<file path="config.mk">
export PLATFORM = ihp-sg13g2
export DESIGN_NAME = inertial_filter
export DESIGN_NICKNAME = d
export VERILOG_FILES = /design/src/rtl/inertial_filter.sv
export SDC_FILE = /design/constraint.sdc
export NUM_CORES = 1
export LEC_CHECK = 0
export BUFFER_PORTS_ARGS = -buffer_cell sg13g2_buf_1
export CORE_MARGIN = 20
export CORE_UTILIZATION = 40
export DETAILED_ROUTE_END_ITERATION = 8
export GPL_TIMING_DRIVEN = 0
export PLACE_DENSITY = 0.69
export SLEW_MARGIN = 20
export SYNTH_ARGS = -nofsm -noshare
export SYNTH_HDL_FRONTEND = slang
export SYNTH_SLANG_ARGS = --single-unit
</file>
<file path="constraint.sdc">
create_clock -name clk -period 1.9 [get_ports clk]
set_input_delay 0.285 -clock clk [delete_from_list [all_inputs] [get_ports clk]]
set_output_delay 0.285 -clock clk [all_outputs]
set_load 0.01 [all_outputs]
</file>
<file path="src/rtl/inertial_filter.sv">
// inertial_filter: per-channel inertial/transport delay with glitch flagging and a saturating reject count
module inertial_filter #(
    parameter int CH    = 4,
    parameter int DELAY = 4,
    parameter int CNT_W = 8
) (
    input  logic             clk,
    input  logic             rst_n,
    input  logic             mode,
    input  logic [CH-1:0]    a,
    output logic [CH-1:0]    y,
    output logic [CH-1:0]    glitch,
    output logic [CNT_W-1:0] glitch_total,
    input  logic             glitch_clr
);
    localparam int CW   = DELAY > 1 ? $clog2(DELAY) : 1;
    localparam int SW   = DELAY > 1 ? DELAY - 1 : 1;
    localparam int PW   = $clog2(CH + 1) + 1;
    localparam int SUMW = CNT_W + PW;

    logic [CW-1:0]    cnt   [CH];
    logic [CW-1:0]    cnt_n [CH];
    logic [SW-1:0]    sr    [CH];
    logic [SW-1:0]    sr_n  [CH];
    logic [CH-1:0]    y_n, g_n, tap;
    logic [PW-1:0]    pop;
    logic [SUMW-1:0]  sum;
    logic [CNT_W-1:0] total_n;

    always_comb begin
        y_n = y;
        g_n = '0;
        pop = '0;
        for (int i = 0; i < CH; i++) begin
            sr_n[i]    = sr[i];
            sr_n[i][0] = a[i];
            for (int k = 1; k < SW; k++) sr_n[i][k] = sr[i][k-1];
            tap[i]  = DELAY == 1 ? a[i] : sr[i][SW-1];
            cnt_n[i] = '0;
            if (mode)
                y_n[i] = tap[i];
            else if (a[i] != y[i]) begin
                if (cnt[i] == CW'(DELAY - 1))
                    y_n[i] = a[i];
                else
                    cnt_n[i] = cnt[i] + CW'(1);
            end else
                g_n[i] = cnt[i] != '0;
            pop = pop + PW'(g_n[i]);
        end
        sum     = SUMW'(glitch_total) + SUMW'(pop);
        // any carry beyond CNT_W bits means the counter has saturated
        total_n = glitch_clr ? '0 : (|sum[SUMW-1:CNT_W]) ? '1 : sum[CNT_W-1:0];
    end

    always_ff @(posedge clk or negedge rst_n) begin
        if (!rst_n) begin
            y            <= '0;
            glitch       <= '0;
            glitch_total <= '0;
            for (int i = 0; i < CH; i++) begin
                cnt[i] <= '0;
                sr[i]  <= '0;
            end
        end else begin
            y            <= y_n;
            glitch       <= g_n;
            glitch_total <= total_n;
            for (int i = 0; i < CH; i++) begin
                cnt[i] <= cnt_n[i];
                sr[i]  <= sr_n[i];
            end
        end
    end
endmodule

</file>
==> flow_summary.toml, run 1 <==
[cells_and_area]
final_util = 0.475
layout-drive-gt1-share = 0.115
final_area_sq_um = 3390
antennaDiodeCount = 0
nets = 197
area_delta_synth_final_pct = 13.7
final_common_cell = "dfrbpq_1"
final_cell_mix = "dfrbpq_1, buf_1, xnor2_1"

[worst_hold_path]
hp-class = "input pin to flip-flop"
hold_start = "a[1]"

[power]
power_frac_clock = 0.220
p_per_area_nw_per_um2 = 472
swShare = 0.173
comb_power_share = 0.098
power.switching_mw = 0.277
p_leak_nw = 247
p_int_mw = 1.33
worst_ir_drop_vdd_v = 0.00274
seqPwrFrac = 0.683

[sta]
skew_ns = 0.00545
tns_ns = 0
drv_fanout = 0
slew_violations = 0
worst_pin_slew_ns = 0.251
timing.fmax_mhz = 568
min_period_ns = 1.76
rsz0062_at_grt = "no"
hold_viol = 0
fin_hold_ws_ns = 0.175
finalCritPeriodShare = 0.927
setup_viol = 0
relSlewSlack = 0.900

[drt]
postRouteAntennaNets = 0
wirelength_microns = 4660
wl_per_cell_microns = 24.4
route.detailed.drc = 0
post_drt_via_cell_ratio = 6.12
drtIter0Drc = 56
vias = 1168
drt-pass1-iter-count = 4

[place]
place_area_sq_um = 3230
dpl.hpwl_microns = 3610
port_buffers = 22
place_congestion = 0.482

[logic_synthesis]
synth_cells = 143
synth.distinct_cells = 31
synth_nets = 151
yosysWarnings = 1
syn_area_sq_um = 2990
syn_area_per_cell_sq_um = 20.9
synth_seq_cells = 36
ys_seq_area_frac = 0.591

[clock_network]
cts.path.max_buffers = 2
htreeDepth = 3
numClockSinks = 36
cts-hold-fix-buffers = 0
cts_inserted_buffers = 9
clk_root_buffer_cell = "buf_4"
cts_tree = "done"
clk_pin_slew_ns = 0.04
clock_latency_ns = 0.22

[critical_path]
rr_startpoint = "y[1]"
cp.required_ns = 1.97
path_class = "flip-flop to flip-flop"
critical-path-top-delay-family = "compound AO/OA/AOI/OAI gates"
critPathLaunch = "y[1]"
critPathMaxFanout = 8
start_kind = "flip-flop"
slowest_delay_ns = 0.21
path_buf_inv = 4
path_cells = "xnor2_1 > and3_1 > buf_8 > buf_1 > nand3_1 > a22oi_1 > a21o_2 > buf_8 > buf_2 > nand3_1 > a221oi_1"
worstSetupEndpointType = "flip-flop"
critPathArrivalTime_ns = 1.83
slowest_stage = "dfrbpq_1"

[grt]
grt_pass1_vias = 1203
grt_max_degree = 9
grt_pass1_wl_microns = 7390
grt_overflow_total = 0
antenna_found_initial = 0
grt_usage = 0.0434

[die]
tapCellCount = 0
pin_count = 24
rows = 22
die_h_microns = 126
initial_utilization = 0.418
core-area_sq_um = 7150
die-width_microns = 126
dieArea_sq_um = 16000

[run]
max_cap_viol_count = 0

[run_status]
status = "complete, no violations"
-- flip-flops by register name (all words and copies together), names as in the netlist --
| name | cells |
|---|---|
| glitch_total | 8 |
| sr | 12 |
| cnt | 8 |
| y | 4 |
| glitch | 4 |
-- cell usage after synthesis --
cell type | instances | area [sq um]
xor2_1 | 2 | 29.0
a21o_2 | 1 | 14.5
or4_2 | 1 | 16.3
mux2_2 | 1 | 20.0
mux2_1 | 8 | 145
o21ai_1 | 2 | 18.1
nor3_1 | 9 | 81.6
or2_1 | 4 | 36.3
or3_1 | 1 | 12.7
inv_2 | 2 | 14.5
a21o_1 | 1 | 12.7
nand2_1 | 11 | 79.8
nand3_1 | 4 | 36.3
dfrbpq_1 | 36 | 1760
inv_1 | 6 | 32.7
xnor2_1 | 13 | 189
a22oi_1 | 1 | 10.8
buf_8 | 3 | 70.8
and2_1 | 4 | 36.3
nor4_1 | 2 | 21.8
a221oi_1 | 6 | 87.1
and3_2 | 1 | 12.7
nand4_1 | 4 | 43.5
nor2b_1 | 1 | 9.07
and2_2 | 1 | 10.9
nor3_2 | 1 | 16.3
and3_1 | 6 | 76.2
buf_2 | 1 | 9.07
a21oi_1 | 4 | 36.3
nor2_1 | 5 | 36.3
buf_1 | 1 | 7.26
-- cells by family after synthesis --
logic type,count (synthesis),share of synthesized area
flops,36,0.591
mux,9,0.0553
simple gates,55,0.176
buf+inv,13,0.0450
xor+xnor,15,0.0729
compound gates,15,0.0601
-- power groups by stage --
stage | Clock, mW | Sequential (mW) | Combinational, mW
global placement | 0 | 1.10 | 0.143
global route | 0.396 | 1.10 | 0.173
detailed placement | 0 | 1.11 | 0.154
finish | 0.352 | 1.09 | 0.157
CTS | 0.362 | 1.09 | 0.156
floorplan | 0 | 1.11 | 0.0992
-- layer usage --
metal	vias up	track usage	wire, microns
Metal5	-	0	0
Metal2	535	0.112	2640
Metal3	11	0.0669	1980
Metal4	0	0	42
Metal1	622	-	-
-- through the flow --
step                instances  power (mW)  setup slack (ns)
floorplan                 143        1.21             0.469
finish                    191        1.60             0.139
global route              191        1.67            0.0113
global placement          165        1.25             0.272
detailed placement        176        1.26           -0.0696
CTS                       189        1.61            0.0940
-- worst paths after layout --
path,to,slack [ns],cells after the start
max reg2reg,glitch_total[5],0.14,11
max,glitch_total[5],0.14,11
min,sr[6],0.17,1
min reg2reg,sr[11],0.19,0
max in group asynchronous,sr[10],1.12,3
min in group asynchronous,glitch_total[4],0.27,1
-- layout make-up --
cell class,count,area (sq um)
buffer,5,87.1
clock buffer,9,131
clock inverter,4,21.8
fill,428,3750
inverter,8,47.2
multi-input combinational,94,1090
sequential,36,1760
timing repair buffer,35,256
-- what timing repair did --
action                                  4_1_cts  5_1_grt
endpoints found under the setup margin        0        5
gates resized for setup                       0        1
setup buffers                                 0        2
Note: power is estimated with default switching activity, not from simulation.
==> inputs of run 2 (changes only) <==
--- a/config.mk
+++ b/config.mk
@@ -5,12 +5,15 @@
 export SDC_FILE = /design/constraint.sdc
 export NUM_CORES = 1
 export LEC_CHECK = 0
+export ABC_AREA = 1
 export BUFFER_PORTS_ARGS = -buffer_cell sg13g2_buf_1
 export CORE_MARGIN = 20
 export CORE_UTILIZATION = 40
 export DETAILED_ROUTE_END_ITERATION = 8
+export GPL_ROUTABILITY_DRIVEN = 0
 export GPL_TIMING_DRIVEN = 0
-export PLACE_DENSITY = 0.69
+export HOLD_SLACK_MARGIN = 0.03
+export PLACE_DENSITY = 0.7
 export SLEW_MARGIN = 20
 export SYNTH_ARGS = -nofsm -noshare
 export SYNTH_HDL_FRONTEND = slang
==> flow_summary.toml, run 2 <==
[cells_and_area]
layout-drive-gt1-share = 0.130
largestRegisters = "sr: 12 flops, cnt: 8 flops, glitch_total: 8 flops"
nets = 190
antennaDiodeCount = 0
largest_register_ff_count = 12
final_cell_mix = "dfrbpq_1, buf_1, inv_1"
final_common_cell = "dfrbpq_1"
top_register = "sr"
final_area_sq_um = 3120
area_delta_synth_final_pct = 15.1

[critical_path]
cp.required_ns = 1.99
critPathArrivalTime_ns = 1.84
critPathMaxFanout = 4
worstSetupEndpointType = "flip-flop"
path_class = "flip-flop to flip-flop"
start_kind = "flip-flop"
critPathLaunch = "y[2]"
rr_startpoint = "y[2]"

[logic_synthesis]
synth_nets = 145
yosysWarnings = 1
syn_area_sq_um = 2710
synth_seq_cells = 36
synth_cells = 137
ys.flop_type = "dfrbpq_1"
synth_common_cells = "dfrbpq_1, nand2_1, a21oi_1, inv_1, xnor2_1"
syn_area_per_cell_sq_um = 19.8
ys_seq_area_frac = 0.651
yosys.area.top_type = "dfrbpq_1"
synth.distinct_cells = 23
synth.area.top_cells = "dfrbpq_1, xnor2_1, a21oi_1"
synth.most_common_cell = "dfrbpq_1"
synth_top_cell_area_share = 0.651

[worst_hold_path]
hold_start = "a[2]"
hp-class = "input pin to flip-flop"

[sta]
finalCritPeriodShare = 0.919
rsz0062_at_grt = "no"
relSlewSlack = 0.908
setup_viol = 0
hold_viol = 0
skew_ns = 0.00560
drv_fanout = 0
slew_violations = 0
min_period_ns = 1.75
worst_pin_slew_ns = 0.231
timing.fmax_mhz = 573

[drt]
post_drt_via_cell_ratio = 5.91
wirelength_microns = 4490
route.detailed.drc = 0
drt-pass1-iter-count = 4
drtIter0Drc = 104
wl_per_cell_microns = 24.4
postRouteAntennaNets = 0
vias = 1087

[place]
dpl.hpwl_microns = 3380
port_buffers = 22
place_area_sq_um = 2920

[clock_network]
clk_root_buffer_cell = "buf_4"
cts_inserted_buffers = 9
cts-hold-fix-buffers = 0
htreeDepth = 3
numClockSinks = 36
clock_latency_ns = 0.23
clk_pin_slew_ns = 0.04
cts_tree = "done"
cts.path.max_buffers = 2

[grt]
grt_pass1_wl_microns = 7260
antenna_found_initial = 0
grt_max_degree = 9
grt_usage = 0.0466
grt_pass1_vias = 1134
grt_overflow_total = 0

[die]
initial_utilization = 0.416
dieArea_sq_um = 15000
pin_count = 24
tapCellCount = 0
die_h_microns = 122
die-width_microns = 122
core-area_sq_um = 6520
rows = 21

[power]
p_leak_nw = 224
worst_ir_drop_vdd_v = 0.00324
p_per_area_nw_per_um2 = 532
p_total_mw = 1.66

[run]
max_cap_viol_count = 0

[run_status]
status = "complete, no violations"
==> run 2: layout make-up <==
| class | instances | area, sq um |
|---|---|---|
| fillers | 398 | 3390 |
| multi-input cells | 85 | 851 |
| repair buffers | 34 | 254 |
| plain buffers | 2 | 21.8 |
| inverters | 14 | 78.0 |
| flip-flops and latches | 36 | 1760 |
| clock inverters | 4 | 21.8 |
| clock buffers | 9 | 131 |
==> run 2: repair_timing <==
item                                   CTS  global route
setup buffers                            0             5
resized for setup                        0             1
endpoints found under the hold margin    0             0
setup endpoints to repair                0             8
==> run 2: power breakdown <==
| group | switching, mW | internal [mW] |
|---|---|---|
| combinational | 0.105 | 0.0744 |
| clock | 0.175 | 0.180 |
| sequential | 0.0234 | 1.10 |
==> run 2: final timing paths <==
check | end | slack, ns | cells after the start
setup / recovery | glitch_total[7] | 0.15 | 12
min in group asynchronous | y[0] | 0.35 | 2
hold / removal | sr[3] | 0.17 | 1
setup reg to reg | glitch_total[7] | 0.15 | 12
max in group asynchronous | glitch_total[7] | 1.12 | 3
hold reg to reg | sr[8] | 0.20 | 0
==> run 2: through the flow <==
step / setup TNS [ns] / setup slack (ns) / hold slack, ns / instances / util
floorplan: 0 / 0.337 / 0.184 / 137 / -
finish: 0 / 0.154 / 0.171 / 184 / 0.479
detailed placement: -0.362 / -0.0852 / 0.187 / 166 / 0.448
CTS: 0 / 0.0821 / 0.166 / 179 / 0.472
global route: 0 / 0.00268 / 0.156 / 184 / 0.479
global placement: 0 / 0.0799 / 0.185 / 159 / 0.441
==> run 2: cell families (layout without fill, tap and decap cells) <==
family / after synthesis / count (layout) / synth area share
compound gates: 24 / 24 / 0.0884
xor+xnor: 10 / 10 / 0.0535
buf+inv: 16 / 63 / 0.0368
flops: 36 / 36 / 0.651
simple gates: 51 / 51 / 0.171
==> run 2: layer usage <==
metal / wire, microns / global-route usage / vias up
Metal4: 60 / 0 / 0
Metal2: 2420 / 0.121 / 500
Metal3: 2000 / 0.0713 / 21
Metal5: 0 / 0 / -
Metal1: - / - / 566
==> run 2: critical path, cell delays in order (launching register included) <==
cell	delay [ns]
dfrbpq_1	0.20
xnor2_1	0.15
nand2_1	0.13
nor2_2	0.13
a21oi_1	0.12
xnor2_1	0.13
nor2b_2	0.14
nor2b_2	0.06
nor2_2	0.08
nand3_1	0.19
nor2_2	0.11
nand2_2	0.07
a21oi_1	0.09
==> inputs of run 3 (changes only) <==
--- a/config.mk
+++ b/config.mk
@@ -13,7 +13,7 @@
 export GPL_ROUTABILITY_DRIVEN = 0
 export GPL_TIMING_DRIVEN = 0
 export HOLD_SLACK_MARGIN = 0.03
-export PLACE_DENSITY = 0.7
+export PLACE_DENSITY = 0.73
 export SLEW_MARGIN = 20
 export SYNTH_ARGS = -nofsm -noshare
 export SYNTH_HDL_FRONTEND = slang
==> constraint.sdc (replaced) <==
create_clock -name clk -period 1.4 [get_ports clk]
set_input_delay 0.21 -clock clk [delete_from_list [all_inputs] [get_ports clk]]
set_output_delay 0.21 -clock clk [all_outputs]
set_load 0.01 [all_outputs]
==> flow_summary.toml, run 3 (synthesized netlist as in run 2, its figures left out) <==
[sta]
hold_viol = 0
fin_ws_ns = -0.188
timing.fmax_mhz = 630
min_period_ns = 1.59
skew_ns = 0.00429
setup_viol = 9
drv_fanout = 0
fin_hold_ws_ns = 0.0991
rsz0062_at_grt = "yes"
relSlewSlack = 0.905
finalCritPeriodShare = 1.13
slew_violations = 0
worst_pin_slew_ns = 0.239

[critical_path]
critPathMaxFanout = 4
critical-path-top-delay-family = "simple AND/OR/NAND/NOR gates"
slowest_stage = "dfrbpq_2"
start_kind = "flip-flop"
path_buf_inv = 3
slowest_delay_ns = 0.19
path_cells = "xnor2_1 > nand2_2 > buf_1 > nor2_2 > inv_1 > nand3_1 > nand3_1 > a21oi_2 > nor2b_2 > nor2b_2 > nor2_2 > nand3_1 > buf_4 > nor2_2 > o21ai_1 > nor2_1"
r2r_slack_ns = -0.19
worstSetupEndpointType = "flip-flop"
cp.required_ns = 1.51
path_class = "flip-flop to flip-flop"
critPathArrivalTime_ns = 1.70

[cells_and_area]
final_common_cell = "buf_1"
nets = 212
final_cells = 209
largestRegisters = "sr: 12 flops, cnt: 8 flops, glitch_total: 8 flops"
antennaDiodeCount = 0
top_register = "sr"
layout-drive-gt1-share = 0.182
final_cell_mix = "buf_1, dfrbpq_1, inv_1"
area_delta_synth_final_pct = 24.0
largest_register_ff_count = 12

[drt]
wl_per_cell_microns = 23.6
drt-pass1-iter-count = 4
post_drt_via_cell_ratio = 5.46
drtIter0Drc = 49
route.detailed.drc = 0
drt-metal2-wl_microns = 2790
route.metal4.wl_microns = 87
vias = 1141
postRouteAntennaNets = 0
dr_wl_metal3_microns = 2040
wirelength_microns = 4930

[grt]
grt_pass1_vias = 1202
grt_overflow_total = 0
grt_usage = 0.0509
grt_pass1_wl_microns = 7790
antenna_found_initial = 0
grt_max_degree = 9

[die]
tapCellCount = 0
die-width_microns = 122
core-area_sq_um = 6520
pin_count = 24
initial_utilization = 0.416
rows = 21
dieArea_sq_um = 15000
die_h_microns = 122

[run]
max_cap_viol_count = 0

[power]
p_per_area_nw_per_um2 = 697
p_leak_nw = 214
worst_ir_drop_vdd_v = 0.00682

[clock_network]
clock_latency_ns = 0.23
cts_inserted_buffers = 9
htreeDepth = 3
cts.path.max_buffers = 2
clk_pin_slew_ns = 0.04
cts_tree = "done"
cts-hold-fix-buffers = 0
numClockSinks = 36
clk_root_buffer_cell = "buf_4"

[run_status]
status = "complete, but fails checks"
violations = "setup timing"

[place]
post-place-cells = 165
preCtsSetupSlack_ns = -0.444
dpl.hpwl_microns = 3370
port_buffers = 22

[worst_hold_path]
hp-class = "input pin to flip-flop"
## run 3: cell types whose count changed in the layout (fill, tap and decap cells not counted)
cell and change:
buf_4 +1, a21oi_2 +7, dfrbpq_1 -2, nand2_2 +2, buf_2 +2, dfrbpq_2 +2, nand2_1 -2, buf_1 +22
a21oi_1 -7
## run 3: repair_timing
action	in CTS	in global routing
pin swaps	12	11
cloned	0	0
endpoints found under the hold margin	0	0
endpoints found under the setup margin	8	9
setup buffers	28	2
resized for setup	6	5
## run 3: report_power, final
part           total (mW)  switching (mW)  internal [mW]
Clock               0.510           0.242          0.268
Combinational       0.301           0.170          0.132
Sequential           1.53          0.0328           1.50
## run 3: path summary, 6_finish.rpt
kind / start / cells past startpoint / to
worst max-delay path: y[2] / 16 / glitch_total[6]
worst min-delay path: a[3] / 1 / sr[0]
worst max register to register: y[2] / 16 / glitch_total[6]
worst min register to register: sr[7] / 0 / sr[8]
max in group asynchronous: rst_n / 3 / sr[8]
min in group asynchronous: rst_n / 2 / sr[1]
## run 3: metal layers
metal | track usage | share of wire | up-vias
Metal1 | - | - | 612
Metal2 | 0.143 | 0.57 | 510
Metal3 | 0.0698 | 0.41 | 19
Metal4 | 0 | 0.018 | 0
Metal5 | 0 | 0 | -
## run 3: final cells by class
class	count	area [sq um]
fill	364	3150
sequential	36	1770
multi-input combinational	85	896
timing repair buffer	56	425
clock buffer	12	152
inverter	14	78.0
clock inverter	4	21.8
buffer	2	21.8
## run 3: metrics by stage
stage               instance area [sq um]  total power, mW  TNS [ns]   util
finish                               3360             2.34     -1.53  0.516
global route                         3360             2.44     -2.72  0.516
detailed placement                   2920             1.79     -3.19  0.449
CTS                                  3340             2.35    -0.866  0.513
global placement                     2880             1.77     -2.53  0.442
floorplan                            2720             1.70    -0.303      -
